===== src/rtl/fsm_pkg.sv =====
// -----------------------------------------------------------------------------
// fsm_pkg
// Shared constants and helpers for the programmable Moore FSM.
//   CFG_NS / CFG_OUT : values of cfg_sel selecting the next-state or output table
//   clog2            : ceiling log2 used for parameter legality checks
//   max2             : larger of two ints (sizes the config data bus)
//   params_ok        : true when a parameter set describes a buildable FSM
// -----------------------------------------------------------------------------
package fsm_pkg;

  localparam logic CFG_NS  = 1'b0;
  localparam logic CFG_OUT = 1'b1;

  function automatic int clog2(input int n);
    int r;
    r = 0;
    while ((1 << r) < n) r++;
    return r;
  endfunction

  function automatic int max2(input int a, input int b);
    return (a > b) ? a : b;
  endfunction

  // Legal range: 2..16 states and inputs, and both encodings wide enough.
  function automatic bit params_ok(input int num_states, input int num_inputs,
                                   input int in_w, input int st_w);
    return (num_states >= 2) && (num_states <= 16) &&
           (num_inputs >= 2) && (num_inputs <= 16) &&
           (in_w >= clog2(num_inputs)) && (st_w >= clog2(num_states));
  endfunction

endpackage


===== src/rtl/fsm_prog_table.sv =====
// -----------------------------------------------------------------------------
// fsm_prog_table
// Storage for the next-state table and the Moore output table.
//   clk_i, reset_i     : clock, synchronous active-high reset
//   we_i, sel_i        : write strobe (already range-checked), table select
//   row_i, col_i       : source state and input symbol of the entry to write
//   ns_data_i          : next-state value for the ns table
//   out_data_i         : output word for the out table
//   rd_state_i, rd_in_i: asynchronous read address
//   rd_ns_o, rd_out_o  : ns_tbl[rd_state][rd_in], out_tbl[rd_state]
// Reset loads every ns entry with its own row index (self-loop) and clears
// every output word.
// -----------------------------------------------------------------------------
module fsm_prog_table
  import fsm_pkg::*;
#(
  parameter int ST_W  = 3,
  parameter int IN_W  = 3,
  parameter int OUT_W = 4
) (
  input  logic             clk_i,
  input  logic             reset_i,
  input  logic             we_i,
  input  logic             sel_i,
  input  logic [ST_W-1:0]  row_i,
  input  logic [IN_W-1:0]  col_i,
  input  logic [ST_W-1:0]  ns_data_i,
  input  logic [OUT_W-1:0] out_data_i,
  input  logic [ST_W-1:0]  rd_state_i,
  input  logic [IN_W-1:0]  rd_in_i,
  output logic [ST_W-1:0]  rd_ns_o,
  output logic [OUT_W-1:0] rd_out_o
);

  // Arrays span the full code space so any encoded address indexes cleanly;
  // rows/columns beyond the legal counts are never written and never steer
  // the state register, because the top level filters illegal codes.
  localparam int ROWS = 1 << ST_W;
  localparam int COLS = 1 << IN_W;

  logic [ST_W-1:0]  ns_q  [ROWS][COLS];
  logic [OUT_W-1:0] out_q [ROWS];

  always_ff @(posedge clk_i) begin
    if (reset_i) begin
      for (int r = 0; r < ROWS; r++) begin
        for (int c = 0; c < COLS; c++) begin
          ns_q[r][c] <= ST_W'(r);
        end
        out_q[r] <= '0;
      end
    end else if (we_i) begin
      if (sel_i == CFG_NS) begin
        ns_q[row_i][col_i] <= ns_data_i;
      end else begin
        out_q[row_i] <= out_data_i;
      end
    end
  end

  assign rd_ns_o  = ns_q[rd_state_i][rd_in_i];
  assign rd_out_o = out_q[rd_state_i];

endmodule


===== src/rtl/fsm_moore_prog.sv =====
// -----------------------------------------------------------------------------
// fsm_moore_prog
// Table-driven Moore FSM whose transition and output tables are written at
// run time.
//   clk, reset : clock, synchronous active-high reset (clears tables too)
//   run_en, in : advance one step on input symbol `in`
//   cfg_we, cfg_sel, cfg_state, cfg_in, cfg_data : table write port
//   state      : current state register (also the debug view of the FSM)
//   out        : Moore output, out_tbl[state]
//   in_err     : one-cycle pulse after an illegal input was presented
//   cfg_err    : one-cycle pulse after a config write was rejected
// Strobe semantics: run_en and cfg_we are single-cycle qualifiers with no
// back-pressure; whatever they qualify is committed on that rising edge and
// both may be active together. A step reads the table value from before any
// write landing on the same edge.
// -----------------------------------------------------------------------------
module fsm_moore_prog
  import fsm_pkg::*;
#(
  parameter  int NUM_STATES = 5,
  parameter  int NUM_INPUTS = 5,
  parameter  int IN_W       = 3,
  parameter  int OUT_W      = 4,
  parameter  int ST_W       = 3,
  localparam int CFG_W      = max2(ST_W, OUT_W)
) (
  input  logic             clk,
  input  logic             reset,
  input  logic             run_en,
  input  logic [IN_W-1:0]  in,
  input  logic             cfg_we,
  input  logic             cfg_sel,
  input  logic [ST_W-1:0]  cfg_state,
  input  logic [IN_W-1:0]  cfg_in,
  input  logic [CFG_W-1:0] cfg_data,
  output logic [ST_W-1:0]  state,
  output logic [OUT_W-1:0] out,
  output logic             in_err,
  output logic             cfg_err
);

  if (!params_ok(NUM_STATES, NUM_INPUTS, IN_W, ST_W)) begin : g_bad_params
    $error("fsm_moore_prog: illegal NUM_STATES/NUM_INPUTS/IN_W/ST_W combination");
  end

  logic [ST_W-1:0]  state_q, state_d;
  logic             in_err_q, in_err_d;
  logic             cfg_err_q, cfg_err_d;
  logic [ST_W-1:0]  tbl_ns;
  logic [OUT_W-1:0] tbl_out;
  logic             in_ok, cfg_ok, tbl_we;

  // Range checks against the legal counts; widened so that a count equal to
  // 2**width still compares correctly.
  always_comb begin
    in_ok  = int'(in) < NUM_INPUTS;
    cfg_ok = (int'(cfg_state) < NUM_STATES) &&
             ((cfg_sel == CFG_OUT) ||
              ((int'(cfg_in) < NUM_INPUTS) && (int'(cfg_data) < NUM_STATES)));
    tbl_we = cfg_we && cfg_ok;
  end

  fsm_prog_table #(
    .ST_W  (ST_W),
    .IN_W  (IN_W),
    .OUT_W (OUT_W)
  ) u_table (
    .clk_i      (clk),
    .reset_i    (reset),
    .we_i       (tbl_we),
    .sel_i      (cfg_sel),
    .row_i      (cfg_state),
    .col_i      (cfg_in),
    .ns_data_i  (cfg_data[ST_W-1:0]),
    .out_data_i (cfg_data[OUT_W-1:0]),
    .rd_state_i (state_q),
    .rd_in_i    (in),
    .rd_ns_o    (tbl_ns),
    .rd_out_o   (tbl_out)
  );

  // State register and error pulse registers.
  always_ff @(posedge clk) begin
    if (reset) begin
      state_q   <= '0;
      in_err_q  <= 1'b0;
      cfg_err_q <= 1'b0;
    end else begin
      state_q   <= state_d;
      in_err_q  <= in_err_d;
      cfg_err_q <= cfg_err_d;
    end
  end

  // Next-state logic. An illegal symbol leaves the state where it is; since
  // every accepted ns entry is < NUM_STATES the state stays legal.
  always_comb begin
    state_d   = state_q;
    in_err_d  = 1'b0;
    cfg_err_d = cfg_we && !cfg_ok;
    if (run_en) begin
      if (in_ok) begin
        state_d = tbl_ns;
      end else begin
        in_err_d = 1'b1;
      end
    end
  end

  // Moore outputs: the output word is looked up from the registered state
  // with no extra pipeline stage.
  always_comb begin
    state   = state_q;
    out     = tbl_out;
    in_err  = in_err_q;
    cfg_err = cfg_err_q;
  end

endmodule


===== config.mk =====
export PLATFORM = asap7
export DESIGN_NAME = fsm_moore_prog
export DESIGN_NICKNAME = d
export VERILOG_FILES = /design/src/rtl/fsm_pkg.sv /design/src/rtl/fsm_prog_table.sv /design/src/rtl/fsm_moore_prog.sv
export SDC_FILE = /design/constraint.sdc
export NUM_CORES = 1
export LEC_CHECK = 0
export ABC_AREA = 1
export BUFFER_PORTS_ARGS = -buffer_cell BUFx3_ASAP7_75t_R
export CAP_MARGIN = 30
export CORE_ASPECT_RATIO = 0.7
export CORE_UTILIZATION = 62
export CORNER = BC
export CTS_BUF_LIST = BUFx4_ASAP7_75t_R BUFx8_ASAP7_75t_R
export DETAILED_ROUTE_END_ITERATION = 10
export GPL_TIMING_DRIVEN = 0
export PLACE_DENSITY = 0.93
export SLEW_MARGIN = 0
export SYNTH_ARGS = -nofsm -noshare
export SYNTH_HDL_FRONTEND = slang
export SYNTH_SLANG_ARGS = --single-unit

===== constraint.sdc =====
# times in ps, capacitances in fF
create_clock -name clk -period 210 [get_ports clk]
set_input_delay 10.5 -clock clk [delete_from_list [all_inputs] [get_ports clk]]
set_output_delay 10.5 -clock clk [all_outputs]
set_load 10 [all_outputs]

* Word-level counts from Yosys, hierarchy flattened
Memories as Yosys holds them, arrays and structs flattened. A register that Yosys moved wholly into a read port is not among the register bits.
Index checks and enable logic that the tools add are counted.
Widths: inputs -> output; s select.
** Storage, ports and cells
- Bits in registers :: 5
- Latch bits :: 0
- Bits in writable memories :: 224
- Bits in read-only memories :: 0
- Logic and storage cells :: 52
- Memories :: 2
** Operators by class
- Add/sub/neg operators :: 0
- Multiply operators :: 0
- Div/mod/pow operators :: 0
- Magnitude comparators :: 7
- Eq/ne operators :: 0
- Shifts and indexed selects :: 0
- Multiplexer cells :: 26
- Bitwise logic cells :: 3
- Reductions and logical operators :: 11
** Memories
- u_table.ns_q :: words 8, width 24, rd ports 1, clocked after Yosys merged registers in 1, wr ports 8, line fsm_prog_table.sv:41 : logic [ST_W-1:0] ns_q [ROWS][COLS];
- u_table.out_q :: words 8, width 4, rd ports 1, clocked after Yosys merged registers in 1, wr ports 8, line fsm_prog_table.sv:42 : logic [OUT_W-1:0] out_q [ROWS];
** Operator list (number)
- $mux 24 :: 3
- $mux 3 :: 9
- $reduce_or 24->1 :: 1
- $mux 1 :: 11
- $bmux 3 s3 :: 1
- $demux 3 s3 :: 1
- $lt 3x3->1 const B :: 3
- $ge 4x4->1 const B :: 2
- $not 3->4 :: 2
- $logic_and 1x1->1 :: 5
- $lt 4x1->1 const B :: 1
- $lt 4x3->1 const B :: 1
- $mux 4 :: 1
- $reduce_or 4->1 :: 1
- $reduce_and 2->1 :: 1
- $reduce_or 2->1 :: 1
- $logic_not 1->1 :: 1
- $logic_or 1x1->1 :: 1
- $not 1->1 :: 1

* Depth between registers and ports, before layout
Gate-level depths: netlist of the first run.
- Depth in word-level cells :: 10
- Depth in mapped cells :: 10
- Mapped depth without buffers :: 8

* By module
A second synthesis of the first run with hierarchy kept.
** Second synthesis, totals
- Cell total of the unflattened synthesis :: 1449
- Area, all modules :: 182.731 um^2
** By module, submodules not included
- fsm_prog_table :: instances 1, cells an instance 1416, area each 178.911 um^2, seq. area each 65.318 um^2
- fsm_moore_prog :: instances 1, cells an instance 33, area each 3.820 um^2, seq. area each 1.458 um^2

* Least setup slack after synthesis of the first run
Ideal clock, no wire load.
- Path type :: reg2out
- From :: reg (tool-made name)
- To :: out out[1]
- Arrival :: 183.9 ps
- Required time :: 199.5 ps
- Setup slack :: 15.6 ps
- Cell stages (with the launch flop) :: 6
- Buffers on the path :: 3
- Cells stage by stage :: DFFHQNx1 -> BUFx2 -> BUFx2 -> BUFx2 -> OA211x2 -> AO221x1
** RTL lines
- end, declared :: line fsm_moore_prog.sv:37 : output logic [OUT_W-1:0] out,

==> impl_metrics.py, run 1 <==
metrics = {
    "clock_tree": {
        "cts_max_path_buffers": 2,
        "cts-root-buf": "BUFx4",
        "clk_pin_slew_ps": 25,
        "cts_buffers": 9,
        "clk_latency_ps": 53,
        "cts_sinks": 103,
        "cts_tree": "done",
        "cts_max_level": 3,
    },
    "timing": {
        "worst_pin_slew_ps": 89.1,
        "finalSetupViolCount": 4,
        "fin_crit_ps": 225,
        "finalClockSkew_ps": 5.13,
        "slew_headroom_pct": 72.2,
        "fmax_mhz": 4440,
        "setup_slack_ps": -15.0,
        "drv_slew": 0,
        "min_period_over_period_pct": 107,
        "rsz0062_at_grt": "true",
        "hold_violations": 0,
    },
    "routing": {
        "dr_wl_m3_um": 902,
        "m4_length_um": 374,
        "drtPass1Iterations": 4,
        "drc_errors": 0,
        "dr_total_vias": 6388,
        "wl_per_cell_um": 2.50,
        "drt_iter0_markers": 128,
        "totalWireLength_mm": 2.00,
        "postRouteAntennaNets": 0,
        "via_per_inst": 8.02,
        "wl_m2_um": 681,
    },
    "critical_path": {
        "critPathArrivalTime_ps": 215,
        "cp_max_fo": 5,
        "critPathCaptureType": "primary output",
        "crit_path_start_kind": "register",
        "worstPathRequired_ps": 200,
        "critPathKind": "reg2out",
    },
    "finish": {
        "drive_gt1_share_pct": 21.5,
        "fin_area_um2": 93.5,
        "syn_to_final_growth_pct": 11.6,
        "fin_nets": 740,
        "num_antenna_cells": 0,
    },
    "placement": {
        "io_buffer_count": 22,
        "dp_slack_ps": -1.29,
        "routabilityCongestion": 0.629,
        "place_area_um2": 87.7,
        "hpwl_mm": 1.49,
    },
    "grt": {
        "grt_start_max_net_pins": 19,
        "grt_pass1_vias": 5761,
        "grt_overflow": 0,
        "track_usage_pct": 13.3,
        "grt_pass1_wl_mm": 3.06,
    },
    "yosys": {
        "synthArstFlopShare_pct": 0,
        "yosys.area_share.adder_pct": 0,
        "synthDistinctLibCells": 28,
        "yosysSeqAreaShare_pct": 35.9,
        "ys_ff_latch": 103,
        "synth-simple-area-share_pct": 25.0,
        "ys.flop_type": "DFFHQNx1",
        "synth_area_um2": 83.8,
        "yosysWarnings": 1,
        "synth_compound_area_share_pct": 30.2,
        "syn_inst": 662,
        "synth_comb_area_leader": "compound AO/OA/AOI/OAI gates",
        "postSynthAreaPerCell_um2": 0.127,
        "synth_fp_nets": 680,
        "synth-xor-area-share_pct": 0,
    },
    "floorplan": {
        "die-height_um": 11.7,
        "dieWidth_um": 15.9,
        "rows": 35,
        "die_area_um2": 186,
        "initial_core_util_pct": 64.1,
        "core_um2": 131,
        "pin_count": 27,
    },
    "run_status": {
        "violations": "setup timing",
        "status": "finished with violations",
    },
    "power_and_ir_drop": {
        "internal_power_mw": 0.993,
        "p_switching_mw": 0.482,
        "pwr-share-clk_pct": 28.6,
        "powerDensity_nw_per_um2": 15800,
        "seq_power_share_pct": 50.6,
        "switching_share_pct": 32.7,
        "p_leak_nw": 57.9,
        "power_frac_comb_pct": 20.7,
        "vdd_drop_max_mv": 5.43,
    },
    "hold_path": {
        "hold_path_class": "in2reg",
    },
    "flow_run": {
        "maxCapViolCount": 0,
    },
}
==> power by group through the flow <==
stage / Sequential (mW) / Combinational, mW / Clock, mW
after floorplan: 0.776 / 0.220 / 0
after global placement: 0.777 / 0.264 / 0
after detailed placement: 0.777 / 0.268 / 0
after CTS: 0.747 / 0.299 / 0.419
after global routing: 0.747 / 0.312 / 0.439
final: 0.747 / 0.306 / 0.423
==> synth_stat cells (4+ instances only) <==
cell      number  area, um2
AOI211x1       4      0.700
OAI21x1       66       7.70
INVx1         97       4.24
OR2x2          7      0.612
AO21x1        24       2.10
NOR2x1        52       4.55
DFFHQNx1     103       30.0
BUFx6f         4      0.583
NAND3x1       31       4.97
AOI22x1       22       3.21
AOI21x1       55       6.42
AO221x1        4      0.583
AO32x1        20       2.33
NAND2x1       78       6.82
AND3x1        10      0.875
OR4x1          8      0.816
OA21x2        16       1.63
AND2x2        14       1.22
BUFx2         34       2.48
==> cell type report <==
cell class	count	area (um2)
inverters	98	4.37
plain buffers	39	4.16
clock buffers	10	1.02
flip-flops and latches	103	30.0
repair buffers	49	4.32
clock inverters	6	1.06
multi-input cells	422	46.5
well taps	70	2.04
fillers	548	37.1
==> layout by cell type (no fill, tap or decap), types with 8 or more instances in the layout <==
cell type / Yosys / final
AND3x1: 10 / 10
INVx1: 97 / 95
NAND3x1: 31 / 31
AOI22x1: 22 / 22
AO32x1: 20 / 20
BUFx6f: 4 / 14
AOI21x1: 55 / 55
OA21x2: 16 / 16
BUFx3: 1 / 29
NAND2x1: 78 / 77
AND2x2: 14 / 13
BUFx4: 0 / 10
DFFHQNx1: 103 / 103
NOR2x1: 52 / 50
OAI21x1: 66 / 66
BUFx2: 34 / 41
AO21x1: 24 / 24
OR4x1: 8 / 8
==> layer usage <==
| layer | part of all wire, % | vias up | track usage [%] |
|---|---|---|---|
| M7 | 0 | - | 0 |
| M6 | 0 | 0 | 0 |
| M1 | - | 2328 | - |
| M2 | 34 | 3374 | 31.9 |
| M5 | 1.9 | 2 | 2.25 |
| M3 | 45 | 638 | 24.7 |
| M4 | 19 | 46 | 6.44 |
==> worst max-delay path: stages, from the launching register on <==
cell      delay, ps
DFFHQNx1         47
BUFx6f           20
BUFx12f          14
BUFx12f          13
OA211x2          22
AO221x1          25
BUFx6f           18
==> per-stage QoR <==
stage / power [mW] / util, % / TNS (ps) / hold slack, ps / std cells
floorplan: 0.996 / - / 0 / 11.0 / 662
global placement: 1.04 / 67.2 / -3.56 / 24.3 / 754
detailed placement: 1.04 / 67.2 / -2.23 / 24.6 / 754
CTS: 1.47 / 71.5 / -29.3 / 0.409 / 797
global route: 1.50 / 71.6 / -61.7 / 0.0943 / 797
finish: 1.48 / 71.6 / -44.7 / 1.11 / 797
==> path summary, 6_finish.rpt <==
check / startpoint / end / slack, ps / cells after the start
max: register / out[1] / -15 / 6
min: cfg_data[0] / u_table.ns_q[3][12]$_SDFFCE_PN1P_ / 1 / 4
max reg2reg: register / register / 4 / 10
min reg2reg: u_table.ns_q[0][22]$_SDFFCE_PN0P_ / u_table.ns_q[0][22]$_SDFFCE_PN0P_ / 35 / 1
==> sequential cells by signal, indices dropped and copies added, names as in the netlist, named ones only <==
signal,count
cfg_err,1
in_err,1
state,3
u_table.ns_q,75
u_table.out_q,20
==> timing repair <==
action	CTS	global route
cloned	1	0
setup buffers	10	0
gates resized for setup	44	2
endpoints found under the setup margin	4	10
hold buffers	16	0
pin swaps	4	0
endpoints found under the hold margin	27	0
==> kinds of logic (layout without fill, tap and decap cells) <==
logic type / count (synthesis) / in the layout
flops: 103 / 103
buf+inv: 137 / 202
compound gates: 216 / 216
simple gates: 206 / 206
Note: power is estimated with default switching activity, not from simulation.
==> run 2: changes to the inputs <==
HOLD_SLACK_MARGIN = 6.0   (was default)
==> run 2 against run 1 <==
Register-to-register slack better by 2 ps. Global-route usage up 0.18 points. Largest power group unchanged. Sequential cell count unchanged. Worst setup slack worse by 0.55 ps. Sequential power about the same. The flow still finishes with violations (setup timing). Critical path depth unchanged. Via count down 0.23%. Hold slack better by 6.0 ps. Clock skew up 0.051 ps.
==> impl_metrics.py, run 2 (same netlist as run 1, synthesis figures left out) <==
metrics = {
    "run_status": {
        "status": "finished with violations",
        "violations": "setup timing",
    },
    "finish": {
        "mostFrequentLayoutCells": "DFFHQNx1, INVx1, NAND2x1",
        "num_antenna_cells": 0,
        "syn_to_final_growth_pct": 12.5,
        "final_common_cell": "DFFHQNx1",
        "largest_reg_flops": 75,
        "fin_nets": 750,
        "nFillCells": 539,
        "fin_area_um2": 94.2,
        "top_register": "u_table.ns_q",
        "drive_gt1_share_pct": 22.5,
    },
    "timing": {
        "finalClockSkew_ps": 5.18,
        "hold_slack_ps": 7.06,
        "min_period_over_period_pct": 107,
        "fin_crit_ps": 226,
        "setup_slack_ps": -15.6,
        "hold_violations": 0,
        "drv_slew": 0,
        "fmax_mhz": 4430,
        "rsz0062_at_grt": "true",
        "slew_headroom_pct": 72.3,
        "worst_pin_slew_ps": 88.6,
        "finalSetupViolCount": 4,
        "final.setup.tns_ps": -46.4,
    },
    "power_and_ir_drop": {
        "p_leak_nw": 58.4,
        "powerDensity_nw_per_um2": 15700,
        "power_mw": 1.48,
        "vdd_drop_max_mv": 5.43,
    },
    "clock_tree": {
        "cts_sinks": 103,
        "cts_max_path_buffers": 2,
        "cts_buffers": 9,
        "cts-root-buf": "BUFx4",
        "cts_max_level": 3,
        "clk_pin_slew_ps": 25,
        "clk_latency_ps": 53,
        "cts_tree": "done",
    },
    "routing": {
        "dr_total_vias": 6373,
        "drt_iter0_markers": 167,
        "via_per_inst": 7.90,
        "drtPass1Iterations": 4,
        "drc_errors": 0,
        "wl_per_cell_um": 2.49,
        "postRouteAntennaNets": 0,
        "totalWireLength_mm": 2.01,
    },
    "floorplan": {
        "core_um2": 131,
        "dieWidth_um": 15.9,
        "initial_core_util_pct": 64.1,
        "die-height_um": 11.7,
        "die_area_um2": 186,
        "rows": 35,
        "pin_count": 27,
    },
    "flow_run": {
        "maxCapViolCount": 0,
    },
    "grt": {
        "grt_overflow": 0,
        "grt_pass1_vias": 5848,
        "grt_pass1_wl_mm": 3.09,
        "track_usage_pct": 13.5,
        "grt_start_max_net_pins": 19,
    },
    "critical_path": {
        "critPathArrivalTime_ps": 215,
        "critPathCaptureType": "primary output",
        "r2r-end": "state[2]$_SDFFE_PP0P_",
        "r2r_slack_ps": 6,
        "path_cells": "BUFx6f, BUFx12f, BUFx12f, OA211x2, AO221x1, BUFx6f",
        "worst_path_max_delay_cell": "DFFHQNx1",
        "crit_path_start_kind": "register",
        "cp_max_fo": 5,
        "worstPathRequired_ps": 200,
        "worstRegToRegCells": 10,
        "slowest_delay_ps": 47,
        "critPathKind": "reg2out",
    },
    "placement": {
        "hpwl_mm": 1.49,
        "io_buffer_count": 22,
        "place_area_um2": 87.7,
        "dp_slack_ps": -1.29,
        "routabilityCongestion": 0.629,
    },
    "hold_path": {
        "min_to": "u_table.ns_q[3][22]$_SDFFCE_PN1P_",
        "hold_path_class": "in2reg",
        "hold_depth": 4,
        "worstHoldStart": "cfg_state[0]",
    },
}
==> run 2: changes by cell type in the layout (fill, tap and decap cells not counted) <==
| cell | delta |
|---|---|
| BUFx2 | +10 |
==> run 2: timing repair <==
item                                    4_1_cts  5_1_grt
setup buffers                                10        0
hold buffers                                 25        1
pin swaps                                     4        0
endpoints found under the setup margin        4       10
endpoints found under the hold margin        49        1
resized for setup                            44        2
cloned                                        1        0
==> run 2: cell type report <==
cell class | count | area [um2] | share of cell area [%]
Timing Repair Buffer | 59 | 5.04 | 5.35
Clock buffer | 10 | 1.02 | 1.08
Tap cell | 70 | 2.04 | 2.17
Clock inverter | 6 | 1.06 | 1.13
Inverter | 98 | 4.37 | 4.64
Multi-Input combinational cell | 422 | 46.5 | 49.3
Sequential cell | 103 | 30.0 | 31.9
Buffer | 39 | 4.16 | 4.41
==> run 2: worst max-delay path: cells and delay by family, from the launching register on <==
kind                   cells  cell delay (ps)
AO/OA/AOI/OAI              2               47
buffers and inverters      4               65
flip-flops                 1               47
==> run 2: worst max-delay path by stage <==
stage,cells past startpoint,slack (ps),start,end
final,6,-16,register,out[1]
after global routing,6,-19,register,out[1]
after CTS,6,-11,register,out[3]
after detailed placement,6,-1,register,out[3]
after global placement,6,-2,register,out[3]
after floorplan,5,16,register,out[1]
==> run 2: power breakdown <==
group / internal [mW] / switching [mW] / total (mW)
clock network: 0.141 / 0.282 / 0.423
logic: 0.113 / 0.197 / 0.310
registers: 0.742 / 0.00484 / 0.747
total: 0.997 / 0.484 / 1.48
==> run 2: layer usage <==
metal | up-vias | global-route usage, % | wire length [um]
M4 | 50 | 6.51 | 388
M3 | 646 | 25.4 | 915
M1 | 2349 | - | -
M5 | 2 | 2.16 | 34
M7 | - | 0 | 0
M2 | 3326 | 32.0 | 671
M6 | 0 | 0 | 0
==> run 2: through the flow <==
stage | cells | utilization (%)
3_3_place_gp | 754 | 67.2
3_5_place_dp | 754 | 67.2
5_1_grt | 807 | 72.1
2_1_floorplan | 662 | -
4_1_cts | 806 | 72.0
6_report | 807 | 72.1
==> run 3: changes to the inputs <==
PLACE_DENSITY = 0.82   (was 0.93)
RECOVER_POWER = 50   (was default)
SLEW_MARGIN = default   (was 0)
==> run 3 against run 2 <==
Via count down 1.2%. Utilization fell by 1.2 points. The flow still finishes with violations (setup timing). Power fell by 1.2%. Largest cell class unchanged. Critical endpoint is now out[3]. Clock power fell by 2%.
==> impl_metrics.py, run 3 (same netlist as run 1, synthesis figures left out) <==
metrics = {
    "timing": {
        "finalSetupViolCount": 23,
        "drv_slew": 0,
        "slew_headroom_pct": 71.4,
        "rsz0062_at_grt": "true",
        "hold_slack_ps": 6.29,
        "hold_violations": 0,
        "fmax_mhz": 4490,
        "setup_slack_ps": -12.6,
        "finalClockSkew_ps": 3.95,
        "min_period_over_period_pct": 106,
        "worst_pin_slew_ps": 91.6,
        "fin_crit_ps": 223,
    },
    "power_and_ir_drop": {
        "powerDensity_nw_per_um2": 15800,
        "p_leak_nw": 56.6,
        "vdd_drop_max_mv": 4.37,
        "power_mw": 1.46,
    },
    "grt": {
        "grt_pass1_wl_mm": 3.02,
        "grt_overflow": 0,
        "track_usage_pct": 13.1,
        "grt_pass1_vias": 5759,
        "grt_start_max_net_pins": 20,
    },
    "clock_tree": {
        "cts_max_level": 3,
        "cts-root-buf": "BUFx4",
        "cts_sinks": 103,
        "cts_buffers": 9,
        "cts_max_path_buffers": 2,
        "clk_pin_slew_ps": 25,
        "clk_latency_ps": 52,
        "cts_tree": "done",
    },
    "critical_path": {
        "critPathCaptureType": "primary output",
        "critPathArrivalTime_ps": 212,
        "crit_path_start_kind": "register",
        "crit_family": "buffers and inverters",
        "slowest_delay_ps": 48,
        "cpMostUsedCell": "BUFx6f",
        "path_buf_inv": 3,
        "critPathKind": "reg2out",
        "path_cells": "BUFx6f, BUFx12f, OA211x2, AO221x1, BUFx6f",
        "cp_max_fo": 19,
        "worst_path_max_delay_cell": "DFFHQNx1",
        "worstPathRequired_ps": 200,
    },
    "finish": {
        "nFillCells": 675,
        "top_register": "u_table.ns_q",
        "syn_to_final_growth_pct": 10.6,
        "num_antenna_cells": 0,
        "multi_input_area_um2": 46.6,
        "seq_area_um2": 30.0,
        "mostFrequentLayoutCells": "DFFHQNx1, INVx1, NAND2x1",
        "post-route-util_pct": 70.9,
        "final_common_cell": "DFFHQNx1",
        "drive_gt1_share_pct": 21.9,
        "fin_area_um2": 92.7,
        "largest_reg_flops": 75,
        "fin_nets": 743,
    },
    "floorplan": {
        "die_area_um2": 186,
        "initial_core_util_pct": 64.1,
        "core_um2": 131,
        "dieWidth_um": 15.9,
        "die-height_um": 11.7,
        "pin_count": 27,
        "rows": 35,
    },
    "run_status": {
        "status": "finished with violations",
        "violations": "setup timing",
    },
    "routing": {
        "dr_total_vias": 6297,
        "wl_per_cell_um": 2.45,
        "drc_errors": 0,
        "m4_length_um": 305,
        "totalWireLength_mm": 1.96,
        "drtPass1Iterations": 6,
        "drt_iter0_markers": 166,
        "postRouteAntennaNets": 0,
        "dr_wl_m3_um": 880,
        "via_per_inst": 7.87,
        "wl_m2_um": 736,
    },
    "placement": {
        "dp_slack_ps": -2.64,
        "io_buffer_count": 22,
        "place_area_um2": 87.7,
        "routabilityCongestion": 0.640,
        "hpwl_mm": 1.48,
    },
    "hold_path": {
        "hold_path_class": "in2reg",
    },
    "flow_run": {
        "maxCapViolCount": 0,
    },
}
## run 3: routing by layer
layer | global-route usage (%) | vias to the layer above | part of all wire (%)
M7 | 0 | - | 0
M6 | 0 | 0 | 0.10
M5 | 2.18 | 2 | 1.8
M4 | 4.70 | 48 | 16
M3 | 24.1 | 519 | 45
M2 | 33.1 | 3394 | 38
M1 | - | 2334 | -
## run 3: cell type report
class	count	area share [%]
tap	70	2.20
buffer	37	3.85
sequential	103	32.4
clock inverter	7	0.755
inverter	98	4.66
multi-input combinational	422	50.3
clock buffer	9	0.991
timing repair buffer	54	4.85
## run 3: timing repair
action | in CTS | in global routing
hold buffers | 26 | 0
setup endpoints to repair | 4 | 8
pin swaps | 4 | 0
gates resized for setup | 34 | 4
setup buffers | 5 | 1
hold endpoints to repair | 47 | 0
cloned | 0 | 0
## run 3: path summary, 6_finish.rpt
check | start | end | slack (ps) | cells after the start
setup / recovery | register | out[3] | -13 | 5
hold / removal | cfg_data[2] | u_table.out_q[3][2]$_SDFFCE_PN0P_ | 6 | 4
setup reg to reg | register | register | 8 | 10
hold reg to reg | u_table.ns_q[3][11]$_SDFFCE_PN0P_ | u_table.ns_q[3][11]$_SDFFCE_PN0P_ | 35 | 1
## run 3: worst reg2reg max path: stages (launching register included)
cell and delay [ps]:
DFFHQNx1 48, BUFx6f 22, BUFx3 21, BUFx12f 21
NAND2x1 14, AOI21x1 11, OAI21x1 12, NOR2x1 11
NOR2x1 10, OAI21x1 9, AOI21x1 12
## run 3: metrics by stage
stage,instances,setup TNS [ps]
finish,800,-74.8
detailed placement,754,-5.08
CTS,800,-37.6
floorplan,662,0
global placement,754,-7.47
global route,800,-411
## run 3: report_power, final
group / leakage [nW] / switching, mW / internal (mW)
Combinational: 39.4 / 0.194 / 0.106
Sequential: 15.9 / 0.00454 / 0.742
Clock: 1.24 / 0.285 / 0.131
